**src/rtl/keypad_scan_debounce.sv**
```systemverilog
// keypad_scan_debounce
// Scans a 4x4 active-low key matrix one column at a time, debounces whole
// scans, rejects multi-key chords and emits one single-cycle {1,col,row}
// event per press on value.
// Optional feature macro: AUTOREPEAT_EN adds held-key auto-repeat events.
//
// state   | meaning
// IDLE    | no key accepted; waiting for a stable single key
// PRESSED | event sent for held key; waiting for a stable full release
module keypad_scan_debounce #(
    parameter int SCAN_DIV            = 50000,
    parameter int DEBOUNCE_SCANS      = 8,
    parameter int REPEAT_DELAY_SCANS  = 500,
    parameter int REPEAT_PERIOD_SCANS = 100
) (
    input  logic       clock,
    input  logic       reset,
    input  logic [3:0] rows,
    output logic [3:0] columns,
    output logic [4:0] value,
    output logic       key_held
);

    localparam int DIV_W   = (SCAN_DIV > 1) ? $clog2(SCAN_DIV) : 1;
    localparam int MATCH_W = $clog2(DEBOUNCE_SCANS + 1);

    typedef enum logic [1:0] {
        RES_NONE   = 2'd0,
        RES_SINGLE = 2'd1,
        RES_MULTI  = 2'd2
    } res_t;

    typedef enum logic {
        IDLE    = 1'b0,
        PRESSED = 1'b1
    } state_t;

    if (SCAN_DIV < 4 || DEBOUNCE_SCANS < 1 || REPEAT_DELAY_SCANS < 1 || REPEAT_PERIOD_SCANS < 1) begin : g_param_check
        $error("keypad_scan_debounce: parameter out of range");
    end

    logic [3:0]         rows_meta;
    logic [3:0]         rows_sync;
    logic [DIV_W-1:0]   div_cnt;
    logic [1:0]         col_idx;
    logic               dwell_end;
    logic               scan_done;
    logic [2:0]         hit_n;
    logic [1:0]         hit_row;
    res_t               acc_kind;
    logic [3:0]         acc_code;
    res_t               col_kind;
    logic [3:0]         col_code;
    res_t               prev_kind;
    logic [3:0]         prev_code;
    logic [MATCH_W-1:0] match_cnt;
    logic [MATCH_W-1:0] match_nxt;
    logic               stable;
    logic               rep_fire;
    state_t             state;

    assign dwell_end = (div_cnt == '0);
    assign scan_done = dwell_end && (col_idx == 2'd3);

    // Two-flop synchronizer; idle level of the pulled-up rows is all ones.
    always_ff @(posedge clock or posedge reset) begin
        if (reset) begin
            rows_meta <= 4'hF;
            rows_sync <= 4'hF;
        end else begin
            rows_meta <= rows;
            rows_sync <= rows_meta;
        end
    end

    // Dwell timer and rotating one-cold column drive.
    always_ff @(posedge clock or posedge reset) begin
        if (reset) begin
            div_cnt <= DIV_W'(SCAN_DIV - 1);
            col_idx <= 2'd0;
            columns <= 4'b1110;
        end else if (dwell_end) begin
            div_cnt <= DIV_W'(SCAN_DIV - 1);
            col_idx <= col_idx + 2'd1;
            columns <= {columns[2:0], columns[3]};
        end else begin
            div_cnt <= div_cnt - DIV_W'(1);
        end
    end

    // Count low rows in the current column and remember which one.
    always_comb begin
        hit_n   = 3'd0;
        hit_row = 2'd0;
        for (int i = 0; i < 4; i++) begin
            if (!rows_sync[i]) begin
                hit_n   = hit_n + 3'd1;
                hit_row = 2'(i);
            end
        end
    end

    // Fold this column's sample into the running scan result.
    always_comb begin
        col_kind = acc_kind;
        col_code = acc_code;
        if (hit_n > 3'd1) begin
            col_kind = RES_MULTI;
        end else if (hit_n == 3'd1) begin
            if (acc_kind == RES_NONE) begin
                col_kind = RES_SINGLE;
                col_code = {col_idx, hit_row};
            end else begin
                col_kind = RES_MULTI;
            end
        end
        if (col_kind == RES_MULTI) begin
            col_code = 4'd0;
        end
    end

    // Scan accumulator; restarts empty after the column-3 sample.
    always_ff @(posedge clock or posedge reset) begin
        if (reset) begin
            acc_kind <= RES_NONE;
            acc_code <= 4'd0;
        end else if (scan_done) begin
            acc_kind <= RES_NONE;
            acc_code <= 4'd0;
        end else if (dwell_end) begin
            acc_kind <= col_kind;
            acc_code <= col_code;
        end
    end

    // Next match count: saturating run length of identical scan results.
    always_comb begin
        match_nxt = MATCH_W'(1);
        if ((col_kind == prev_kind) && (col_code == prev_code)) begin
            if (match_cnt == MATCH_W'(DEBOUNCE_SCANS)) begin
                match_nxt = match_cnt;
            end else begin
                match_nxt = match_cnt + MATCH_W'(1);
            end
        end
    end

    assign stable = (match_nxt == MATCH_W'(DEBOUNCE_SCANS));

    // Previous scan result and its match count.
    always_ff @(posedge clock or posedge reset) begin
        if (reset) begin
            prev_kind <= RES_NONE;
            prev_code <= 4'd0;
            match_cnt <= '0;
        end else if (scan_done) begin
            prev_kind <= col_kind;
            prev_code <= col_code;
            match_cnt <= match_nxt;
        end
    end

`ifdef AUTOREPEAT_EN
    localparam int REP_MAX = (REPEAT_DELAY_SCANS > REPEAT_PERIOD_SCANS) ? REPEAT_DELAY_SCANS : REPEAT_PERIOD_SCANS;
    localparam int REP_W   = $clog2(REP_MAX + 1);

    logic [REP_W-1:0] rep_cnt;
    logic [3:0]       held_code;
    logic             same_key;

    assign same_key = scan_done && stable && (state == PRESSED) &&
                      (col_kind == RES_SINGLE) && (col_code == held_code);
    assign rep_fire = same_key && (rep_cnt == REP_W'(1));

    // Scans-to-next-repeat down-counter; reloads on each repeat, clears on release.
    always_ff @(posedge clock or posedge reset) begin
        if (reset) begin
            rep_cnt   <= '0;
            held_code <= 4'd0;
        end else if (scan_done && stable) begin
            if ((state == IDLE) && (col_kind == RES_SINGLE)) begin
                rep_cnt   <= REP_W'(REPEAT_DELAY_SCANS);
                held_code <= col_code;
            end else if ((state == PRESSED) && (col_kind == RES_NONE)) begin
                rep_cnt <= '0;
            end else if (rep_fire) begin
                rep_cnt <= REP_W'(REPEAT_PERIOD_SCANS);
            end else if (same_key && (rep_cnt != '0)) begin
                rep_cnt <= rep_cnt - REP_W'(1);
            end
        end
    end
`else
    assign rep_fire = 1'b0;
`endif

    // Press/release FSM with registered event and held outputs.
    always_ff @(posedge clock or posedge reset) begin
        if (reset) begin
            state    <= IDLE;
            value    <= 5'd0;
            key_held <= 1'b0;
        end else begin
            value <= 5'd0;
            if (scan_done && stable) begin
                case (state)
                    IDLE: begin
                        if (col_kind == RES_SINGLE) begin
                            value    <= {1'b1, col_code};
                            key_held <= 1'b1;
                            state    <= PRESSED;
                        end
                    end
                    PRESSED: begin
                        if (col_kind == RES_NONE) begin
                            key_held <= 1'b0;
                            state    <= IDLE;
                        end else if (rep_fire) begin
                            value <= {1'b1, col_code};
                        end
                    end
                    default: state <= IDLE;
                endcase
            end
        end
    end

endmodule
```
**config.mk**
```make
export PLATFORM = asap7
export DESIGN_NAME = keypad_scan_debounce
export DESIGN_NICKNAME = d
export VERILOG_FILES = /design/src/rtl/keypad_scan_debounce.sv
export SDC_FILE = /design/constraint.sdc
export NUM_CORES = 1
export LEC_CHECK = 0
export BUFFER_PORTS_ARGS = -buffer_cell BUFx2_ASAP7_75t_R
export CAP_MARGIN = 20
export CORE_AREA = 2 2 10.7 10.9
export CORNER = TC
export CTS_CLUSTER_DIAMETER = 40
export DETAILED_ROUTE_END_ITERATION = 16
export DIE_AREA = 0 0 12.7 12.9
export PLACE_DENSITY_LB_ADDON = 0.15
export SLEW_MARGIN = 10
export SYNTH_ARGS = -nofsm -noshare
export SYNTH_HDL_FRONTEND = slang
export SYNTH_SLANG_ARGS = --single-unit
```
**constraint.sdc**
```tcl
# times in ps, capacitances in fF
create_clock -name clock -period 850 [get_ports clock]
set_clock_uncertainty 10 [all_clocks]
set_input_delay 42.5 -clock clock [delete_from_list [all_inputs] [get_ports clock]]
set_output_delay 42.5 -clock clock [all_outputs]
set_load 5 [all_outputs]
```
Word-level counts from Yosys, hierarchy flattened
Cells that the tools add are included.

cells by class
  eq/ne operators = 10
  bitwise gates (word level) = 1
  $lt $le $gt $ge = 1
  mux-type cells = 30
  $add $sub $neg = 6
  reductions and logical operators = 8

operator list
  cell                     count
  $mux W4                  8
  $logic_not A16 Y1        1
  $mux W16                 1
  $sub A16 B1 Y16 const B  1
  $mux W2                  7
  $mux W5                  2
  $pmux W5 S2              1
  $add A3 B1 Y3 const B    3
  $mux W3                  3
  $eq A4 B4 Y1 const B     2
  $mux W1                  6
  $add A4 B1 Y4 const B    1
  $eq A2 B2 Y1 const B     2
  $eq A4 B4 Y1             1
  $logic_not A2 Y1         2
  $pmux W1 S2              2
  $eq A3 B1 Y1 const B     1
  $gt A3 B1 Y1 const B     1
  $logic_and A1 B1 Y1      3
  $reduce_and A3 Y1        1
  $add A2 B1 Y2 const B    1
  $eq A2 B1 Y1 const B     1
  $eq A2 B2 Y1             1
  $ne A2 B1 Y1 const B     1
  3 further kinds          3

storage, ports and cells
  bits in registers = 53
  bits of input ports = 6
  output and inout bits = 10

Longest topological paths before layout
Gate-level depths: netlist of the first run.

  depth after elaboration = 18
  depth in mapped cells = 10
  gate-level depth less buffers = 8

Worst setup path before layout of the first run
OpenSTA, ideal clock, no wires.

  path type = reg-to-reg
  start point = register div_cnt[3]
  end point = register value[2]
  required time = 821.4 ps
  path buffers = 1
  arrival time = 368.3 ps
  stages on the path, launching flop included = 10
  library setup time = 18.6 ps
  slack = 453.1 ps
  period minus slack after synthesis = 396.9 ps
  cell sequence = DFFASRHQNx1 -> AND5x2 -> AND3x1 -> AND2x2 -> AND3x1 -> AND4x1 -> AND5x2 -> AND4x1 -> BUFx6f -> AND2x4

on the way
  word-level cells in the longest chain between the ends = 4

ends and longest elaborated chain
  element                 RTL line  RTL
  from (decl)             44        logic [DIV_W-1:0] div_cnt;
  from (signal assigned)  79        div_cnt <= DIV_W'(SCAN_DIV - 1);
  from (signal assigned)  83        div_cnt <= DIV_W'(SCAN_DIV - 1);
  from (signal assigned)  87        div_cnt <= div_cnt - DIV_W'(1);
  $logic_not A16 Y1       62        assign dwell_end = (div_cnt == '0);
  $logic_and A1 B1 Y1     63        assign scan_done = dwell_end && (col_idx == 2'd3);
  $logic_and A1 B1 Y1     205       if (scan_done && stable) begin
  $mux W5                 205
  to (signal assigned)    209       value <= {1'b1, col_code};
  to (signal assigned)    219       value <= {1'b1, col_code};
  to (decl)               20        output logic [4:0] value,

Every way passes these cells.
A chain may end at the register's enable or synchronous reset.

Final worst setup path of the first run
  start point = register div_cnt[1]
  end point = register value[0]

Same word-level chain as after synthesis.

==> reports/qor.csv, run 1 <==
metric,value,unit
status,"complete, no violations",
drt pass-1 iters,4,
Yosys reg bits,53,
crit-path cells,"AND5x2, AND3x1, AND2x2, AND3x1, AND4x1, AND5x2, AND4x1, AND2x4",
critical path type,register to register,
DIE WIDTH,12.70,um
Max stage delay on crit path,78,ps
most frequent cells in the layout,"53 x DFFASRHQNx1, 53 x TIEHIx1, 33 x BUFx2",
max-cap viol count,0,
Critical Path Slowest Stage Cell,DFFASRHQNx1,
core area,74.65,um^2
Synth Area per Inst,0.1596,um^2
vias per cell,6.263,
"antenna viol nets, final",0,
final worst-path cycle share,55.21,%
Slew @ Worst Pin,268.5,ps
Final Max Tran Viols,0,
cell taking the most area after synthesis,DFFASRHQNx1,
Yosys warnings,1,
Crit path max-delay family,simple AND/OR/NAND/NOR gates,
die area,163.8,um^2
Port Buffers,15,
Root Driver,BUFx2,
"non-filler cells, final",396,
Post-Synthesis Cells,254,
pin count of the biggest net entering global routing,54,
Cell variety after synth,33,
number of global-route vias before repair,2244,
Max Root-Sink Buffers,2,
Cell Pwr Density,2029,nW/um^2
top cell type's share of synthesized area,49.57,%
area of the multi-input gates,18.17,um^2
Worst Path Required,881,ps
setup TNS,0,ps
class of the worst hold path,input pin to register,
Total Wirelength,605,um
Post-CTS Setup Bufs,0,
DRT iter0 DRCs,48,
total number of vias,2480,
M4 WL,45,um
Layout area overhead,14.93,%
first-pass GRT wire length,1008,um
Worst Path Max Fanout,14,
num rows,32,
Initial Util,54.30,%
diode count,0,
TritonCTS Buffers,5,
Final Hold Fails,0,
RSZ-0062 raised after global routing,false,
gpl congestion,0.5599,
DP Cell Count,376,
Fmax,2.131,GHz
clock edge transition at the registers on the reported setup and hold paths,46,ps
H-Tree Depth,2,
fin crit period,469.3,ps
"Clk Latency, worst-skew pair",57,ps
startpoint types,register,
Total Routing Usage GR,4.560,%
sequential share of the synthesized area,49.57,%
largest cells by area after synthesis,"DFFASRHQNx1 50%, OA21x2 5.8%, XNOR2x2 5.1%",
drt wl/cell,1.528,um
Static Leak,0.03469,uW
Total Nets Final,337,
M3 wire len,297,um
IR Drop Worst-Case VDD,0.001039,V
sequential cell area,20.09,um^2
drt drc,0,
CTS tree,built,
Synth Cell Area,40.53,um^2
M2 Wirelength,244,um
io pins,16,
Final setup viols,0,
Final HPWL DP,429.2,um
worst relative slew slack,16.10,%
signal arrival time at the worst endpoint,501,ps
Fillers,419,
clock sink count,53,
share of cells above drive strength 1,31.63,%
total grt overflow,0,
Die H,12.90,um
CP Buf/Inv Count,0,
CP Capture Type,register,
-- area by class of cell --
type	instances	share of cell area (%)
Tie cell	53	4.977
Inverter	30	2.848
Multi-Input combinational cell	161	39.00
Timing Repair Buffer	27	4.225
Sequential cell	53	43.13
Tap cell	64	4.006
Clock buffer	8	1.815
-- worst reg2reg max path: cells and delay by family, from the launching register on --
kind	cells	stage delay, ps
simple gates	8	366
flops	1	78
-- layer usage --
layer	up-vias	GRT usage, %	part of all wire (%)
M1	955	-	-
M6	0	0	0
M4	17	1.315	7.4
M7	-	0	0
M5	0	1.394	3.0
M3	105	8.901	49
M2	1403	10.63	40
-- sequential cells by signal, indices dropped and copies added, names as in the netlist, 4 cells and up --
name and flops:
acc_code 4, columns 4, div_cnt 16, match_cnt 4, prev_code 4, rows_meta 4
rows_sync 4, value 5
-- cells by family (layout without fill, tap and decap cells) --
family	count (synthesis)	in the layout	synth area share (%)
flip-flops	53	53	49.57
AO/OA/AOI/OAI	51	51	14.03
other	1	53	0.1079
buffers and inverters	39	65	5.504
XOR/XNOR	22	22	8.705
adder cells (fa/ha/maj)	2	2	0.6475
AND/OR/NAND/NOR	86	86	21.44
-- stage by stage --
| stage | setup WS (ps) | total power, uW | utilization [%] | area [um^2] | hold WS [ps] |
|---|---|---|---|---|---|
| after floorplan | 453.1 | 56.05 | - | 42.81 | 22.12 |
| after global placement | 393.7 | 56.35 | 60.10 | 44.86 | 36.68 |
| after detailed placement | 389.5 | 56.43 | 60.10 | 44.86 | 37.01 |
| after CTS | 379.4 | 95.27 | 62.40 | 46.58 | 15.28 |
| after global routing | 368.4 | 98.09 | 62.40 | 46.58 | 13.15 |
| final | 380.7 | 94.53 | 62.40 | 46.58 | 17.28 |
-- path summary, 6_finish.rpt --
path	start	to	slack (ps)	cells after the start
setup / recovery	div_cnt[1]	value[0]	381	8
hold / removal	rows[2]	rows_meta[2]	17	4
setup reg to reg	div_cnt[1]	value[0]	381	8
hold reg to reg	rows_meta[0]	rows_sync[0]	28	1
max in group asynchronous	reset	div_cnt[6]	688	2
min in group asynchronous	reset	div_cnt[5]	24	2
-- Yosys cell counts --
cell type     n
AND2x2        9
AND2x4        4
AND3x1       19
AND4x1        6
AND5x1        5
AND5x2        2
AO211x2       1
AO21x1       13
AO32x1        1
AOI211x1      1
AOI21x1       5
AOI221x1      2
BUFx2         5
BUFx4f        1
BUFx6f        3
DFFASRHQNx1  53
INVx1        30
MAJx2         2
NAND2x1      15
NAND3x1       2
NOR2x1       11
NOR3x1        1
OA211x2       2
OA21x2       23
OA31x2        1
OAI21x1       2
OR2x2         3
OR3x1         6
OR4x1         1
OR5x1         2
TIEHIx1       1
XNOR2x2      13
XOR2x2        9
-- where the power goes --
part	switching [uW]	total, uW	internal (uW)
clock	22.0	39.0	17.0
sequential	1.07	48.3	47.2
combinational	4.64	7.28	2.62
total	27.7	94.5	66.8
-- timing repair --
action | CTS | global route
resized for setup | 0 | 0
hold buffers | 12 | 0
hold endpoints to repair | 4 | 0
No activity file was read; power rests on OpenSTA's default activity.
==> run 2, diff against run 1 <==
==> constraint.sdc (replaced) <==
# times in ps, capacitances in fF
create_clock -name clock -period 480 [get_ports clock]
set_clock_uncertainty 10 [all_clocks]
set_input_delay 24 -clock clock [delete_from_list [all_inputs] [get_ports clock]]
set_output_delay 24 -clock clock [all_outputs]
set_load 5 [all_outputs]
==> run 2 against run 1 <==
  * Cell area grew 1.6%
  * Non-clock buffer count rose by 10
  * Die area unchanged
==> reports/qor.csv, run 2 (same netlist as run 1, synthesis figures left out) <==
metric,value,unit
status,"complete, no violations",
H-Tree Depth,2,
total grt overflow,0,
worst relative slew slack,47.14,%
share of cells above drive strength 1,33.63,%
most frequent cells in the layout,"53 x DFFASRHQNx1, 53 x TIEHIx1, 37 x BUFx2",
CTS tree,built,
post-CTS sizing,0,
Slew @ Worst Pin,169.1,ps
critical path type,register to register,
gpl congestion,0.5982,
drt wl/cell,1.589,um
"antenna viol nets, final",0,
DIE WIDTH,12.70,um
sequential cell area,20.09,um^2
die area,163.8,um^2
"Clk Latency, worst-skew pair",60,ps
fin crit period,447.5,ps
total number of vias,2558,
Port Buffers,15,
pre-CTS WS,46.02,ps
RSZ-0062 raised after global routing,false,
Max Root-Sink Buffers,2,
Final HPWL DP,470.5,um
Total Wirelength,645,um
CP Capture Type,register,
clock edge transition at the registers on the reported setup and hold paths,50,ps
class of the worst hold path,input pin to asynchronous set/reset pin,
core area,74.65,um^2
Static Leak,0.03582,uW
Worst Path Required,514,ps
setup TNS,0,ps
Total Routing Usage GR,5.014,%
Die H,12.90,um
vias per cell,6.300,
Post-CTS Setup Bufs,0,
final worst slack,32.50,ps
first-pass GRT wire length,1102,um
area of the multi-input gates,18.17,um^2
Final Max Tran Viols,0,
pin count of the biggest net entering global routing,33,
IR Drop Worst-Case VDD,0.001635,V
hold-fix buffers at CTS,17,
diode count,0,
Final Hold Fails,0,
Largest Register,div_cnt,
num rows,32,
number of global-route vias before repair,2418,
drt pass-1 iters,4,
max FFs per register,16,
clock sink count,53,
max-cap viol count,0,
drt drc,0,
Top Registers,"div_cnt: 16 flops, value: 5 flops",
Hold WS,1.469,ps
Root Driver,BUFx2,
io pins,16,
startpoint types,register,
Cell Pwr Density,3483,nW/um^2
TritonCTS Buffers,5,
final worst-path cycle share,93.23,%
signal arrival time at the worst endpoint,481,ps
Worst Path Max Fanout,10,
DRT iter0 DRCs,57,
Total Nets Final,347,
Initial Util,54.30,%
Final setup viols,0,
Fmax,2.235,GHz
Layout area overhead,16.73,%
Fillers,416,
-- run 2: metal layers --
metal / vias to the layer above / GRT usage [%] / wire (um)
M1: 975 / - / -
M2: 1438 / 10.99 / 241
M3: 125 / 10.79 / 339
M4: 20 / 1.292 / 51
M5: 0 / 1.145 / 14
M6: 0 / 0 / 0
M7: - / 0 / 0
-- run 2: cell type report --
class,count,area share [%]
sequential,53,42.47
inverter,30,2.804
timing repair buffer,37,5.855
clock inverter,2,0.4314
clock buffer,6,1.202
tie,53,4.900
multi-input combinational,161,38.40
tap,64,3.945
-- run 2: per-stage QoR --
step	area, um^2	std cells	power (uW)	utilization, %
6_report	47.31	406	164.8	63.38
3_5_place_dp	45.30	381	100.1	60.68
5_1_grt	47.31	406	170.6	63.38
4_1_cts	47.31	406	165.7	63.38
2_1_floorplan	42.81	306	99.24	-
3_3_place_gp	45.30	381	99.94	60.68
-- run 2: worst max-delay path: stages, from the launching register on --
cell,delay (ps)
DFFASRHQNx1,104
XNOR2x2,45
AO211x2,31
AO21x1,26
AOI221x1,40
XOR2x2,50
AND5x2,43
AND4x1,53
AND2x4,28
-- run 2: power by group --
| part | leakage [uW] | switching, uW | internal [uW] |
|---|---|---|---|
| registers | 0.00849 | 1.91 | 83.5 |
| clock network | 0.000904 | 43.4 | 22.1 |
| logic | 0.0264 | 8.56 | 5.32 |
-- run 2: final timing paths --
| check | startpoint | end | slack (ps) | cells past startpoint |
|---|---|---|---|---|
| worst max-delay path | rows_sync[1] | value[3] | 33 | 8 |
| worst min-delay path | reset | div_cnt[4] | 1 | 3 |
| worst max register to register | rows_sync[1] | value[3] | 33 | 8 |
| worst min register to register | rows_meta[3] | rows_sync[3] | 30 | 1 |
| max in group asynchronous | reset | prev_code[3] | 347 | 4 |
| min in group clock | rows[2] | rows_meta[2] | 14 | 5 |
==> run 3, diff against run 2 <==
--- a/config.mk
+++ b/config.mk
@@ -5,13 +5,14 @@
 export SDC_FILE = /design/constraint.sdc
 export NUM_CORES = 1
 export LEC_CHECK = 0
+export ABC_AREA = 1
 export BUFFER_PORTS_ARGS = -buffer_cell BUFx2_ASAP7_75t_R
 export CAP_MARGIN = 20
-export CORE_AREA = 2 2 10.7 10.9
+export CORE_AREA = 2 2 10.9 11.1
 export CORNER = TC
 export CTS_CLUSTER_DIAMETER = 40
 export DETAILED_ROUTE_END_ITERATION = 16
-export DIE_AREA = 0 0 12.7 12.9
+export DIE_AREA = 0 0 12.9 13.1
 export PLACE_DENSITY_LB_ADDON = 0.15
 export SLEW_MARGIN = 10
 export SYNTH_ARGS = -nofsm -noshare
==> run 3 against run 2 <==
  * Core utilization hardly changed
  * Synthesized cell count up 13%
  * Register-to-register slack got worse by 9 ps
  * Non-clock buffer count is 3 higher
  * Largest cell class unchanged
==> reports/qor.csv, run 3 <==
metric,value,unit
Worst Path Required,508,ps
status,"complete, no violations",
share of cells above drive strength 1,25.46,%
sequential share of the synthesized area,47.27,%
Clk network pwr share,35.8,%
TritonCTS Buffers,5,
"Power, Total",154.8,uW
"antenna viol nets, final",0,
DRT iter0 DRCs,19,
Layout area overhead,17.01,%
Gate power share,9.6,%
class of the worst hold path,input pin to asynchronous set/reset pin,
Largest Register,div_cnt,
critical path type,register to register,
DP Area,47.90,um^2
total grt overflow,0,
Final HPWL DP,487.1,um
Worst Path Max Fanout,6,
diode count,0,
Initial Util,54.19,%
Max stage delay on crit path,90,ps
top post-synthesis cells by count,"53 x DFFASRHQNx1, 46 x INVx1, 32 x NOR2x1",
Top Registers,"div_cnt: 16 flops, value: 5 flops",
Static Leak,0.03698,uW
signal arrival time at the worst endpoint,484,ps
Critical Path Slowest Stage Cell,DFFASRHQNx1,
first-pass GRT wire length,1088,um
most frequent cell after synthesis,DFFASRHQNx1,
fin crit period,456.2,ps
Yosys warnings,1,
Final setup viols,0,
CTS tree,built,
core area,78.43,um^2
Root Driver,BUFx2,
Switching Fraction,32.76,%
post-CTS sizing,0,
P_int,104.1,uW
num rows,33,
number of global-route vias before repair,2453,
cell taking the most area after synthesis,DFFASRHQNx1,
Max Root-Sink Buffers,2,
r2r startpoint,rows_sync[1],
Total Wirelength,638,um
ys async rst share,100.0,%
Cell Pwr Density,3114,nW/um^2
Fmax,2.192,GHz
"Primary FF master, synth",DFFASRHQNx1,
"most used cell, CP",NOR2x1,
Synth Cell Area,42.50,um^2
Final Hold Fails,0,
worst relative slew slack,35.14,%
Yosys reg bits,53,
"Clk Latency, worst-skew pair",59,ps
DP Cell Count,422,
most frequent cells in the layout,"53 x DFFASRHQNx1, 53 x TIEHIx1, 45 x INVx1",
Fillers,432,
IR Drop Worst-Case VDD,0.001475,V
RSZ-0062 raised after global routing,false,
Post-Synthesis Cells,288,
Die H,13.10,um
H-Tree Depth,2,
crit-path cells,"NOR2x1, NAND2x1, AND2x2, NOR2x1, OAI21x1, INVx1, OAI21x1, XNOR2x2, NAND2x1, NOR2x1, NAND2x2, INVx1, NAND2x1, NOR2x1, OAI21x1",
"non-filler cells, final",447,
drt pass-1 iters,2,
Cell variety after synth,25,
DIE WIDTH,12.90,um
post-route cell area,49.73,um^2
Critical Path Start,rows_sync[1],
area of the multi-input gates,19.68,um^2
max FFs per register,16,
max-cap viol count,0,
gpl congestion,0.5529,
die area,169.0,um^2
io pins,16,
CP Capture Type,register,
largest cells by area after synthesis,"DFFASRHQNx1 47%, NOR2x1 6.6%, OAI21x1 5.8%",
Sequential Power Share,54.7,%
drt wl/cell,1.427,um
top cell type's share of synthesized area,47.27,%
vias per cell,5.700,
Total Nets Final,386,
startpoint types,register,
reg2reg path depth,15,
total number of vias,2548,
sequential cell area,20.09,um^2
clock sink count,53,
setup TNS,0,ps
Slew @ Worst Pin,207.6,ps
Port Buffers,15,
drt drc,0,
final worst-path cycle share,95.04,%
pin count of the biggest net entering global routing,43,
Total Routing Usage GR,4.866,%
Final Max Tran Viols,0,
switching power,50.73,uW
clock edge transition at the registers on the reported setup and hold paths,46,ps
Synth Area per Inst,0.1476,um^2
[run 3: changes by cell type after synthesis, sizes merged, moves of 5 or more]
cell	delta
AND4	-5
OAI21	+19
NOR2	+26
AND5	-6
OA21	-16
AND3	-12
INV	+17
NAND2	+15
AND2	-5
AO21	+5
AOI21	+6
[run 3: worst paths after layout]
kind | to | slack, ps
setup / recovery | key_held | 24
hold / removal | acc_kind[1] | 15
setup reg to reg | key_held | 24
hold reg to reg | rows_sync[3] | 28
max in group asynchronous | state | 334
min in group clock | rows_meta[1] | 16
[run 3: worst max-delay path: cells and delay by family, from the launching register on]
| family | cells | cell delay (ps) |
|---|---|---|
| simple gates | 9 | 181 |
| flops | 1 | 90 |
| compound gates | 3 | 64 |
| buf+inv | 2 | 45 |
| xor+xnor | 1 | 43 |
[run 3: stage by stage]
stage | hold WS, ps | util, % | setup WS [ps]
floorplan | 3.624 | - | 48.74
global placement | 19.43 | 61.07 | 36.03
detailed placement | 19.52 | 61.07 | 30.70
CTS | 12.39 | 63.41 | 25.29
global route | 10.29 | 63.41 | 0.8060
finish | 14.76 | 63.41 | 23.82
[run 3: kinds of logic after synthesis]
kind of cell / Yosys count / synth area share, %
and+or+nand+nor: 101 / 23.84
AOI/OAI and AO/OA: 57 / 14.17
buffers and inverters: 54 / 6.312
DFF: 53 / 47.27
xor gates and xnor gates: 22 / 8.302
other: 1 / 0.1029
[run 3: timing repair]
action | CTS | global route
setup buffers | 0 | 0
hold endpoints to repair | 9 | 0
hold buffers | 17 | 0
[run 3: cell type report]
type | instances | area share, %
flip-flops and latches | 53 | 40.40
tie cells | 53 | 4.661
multi-input cells | 180 | 39.58
clock inverters | 1 | 0.1759
inverters | 47 | 4.192
repair buffers | 40 | 6.098
clock buffers | 7 | 1.026
well taps | 66 | 3.870
[run 3: power by group through the flow]
stage / clock (uW) / sequential [uW] / combinational [uW]
after detailed placement: 0 / 88.0 / 12.4
after CTS: 57.3 / 84.6 / 14.7
after global placement: 0 / 87.9 / 12.4
after global routing: 61.6 / 84.7 / 15.8
after floorplan: 0 / 87.4 / 11.5
final: 55.4 / 84.6 / 14.8
[run 3: metal layers]
layer | track usage [%] | vias to the layer above | wire length [um] | part of all wire [%]
M7 | 0 | - | 0 | 0
M5 | 1.301 | 0 | 15 | 2.4
M6 | 0 | 0 | 0 | 0
M1 | - | 1024 | - | -
M4 | 1.320 | 16 | 31 | 4.9
M2 | 10.48 | 1443 | 255 | 40
M3 | 10.51 | 65 | 335 | 53
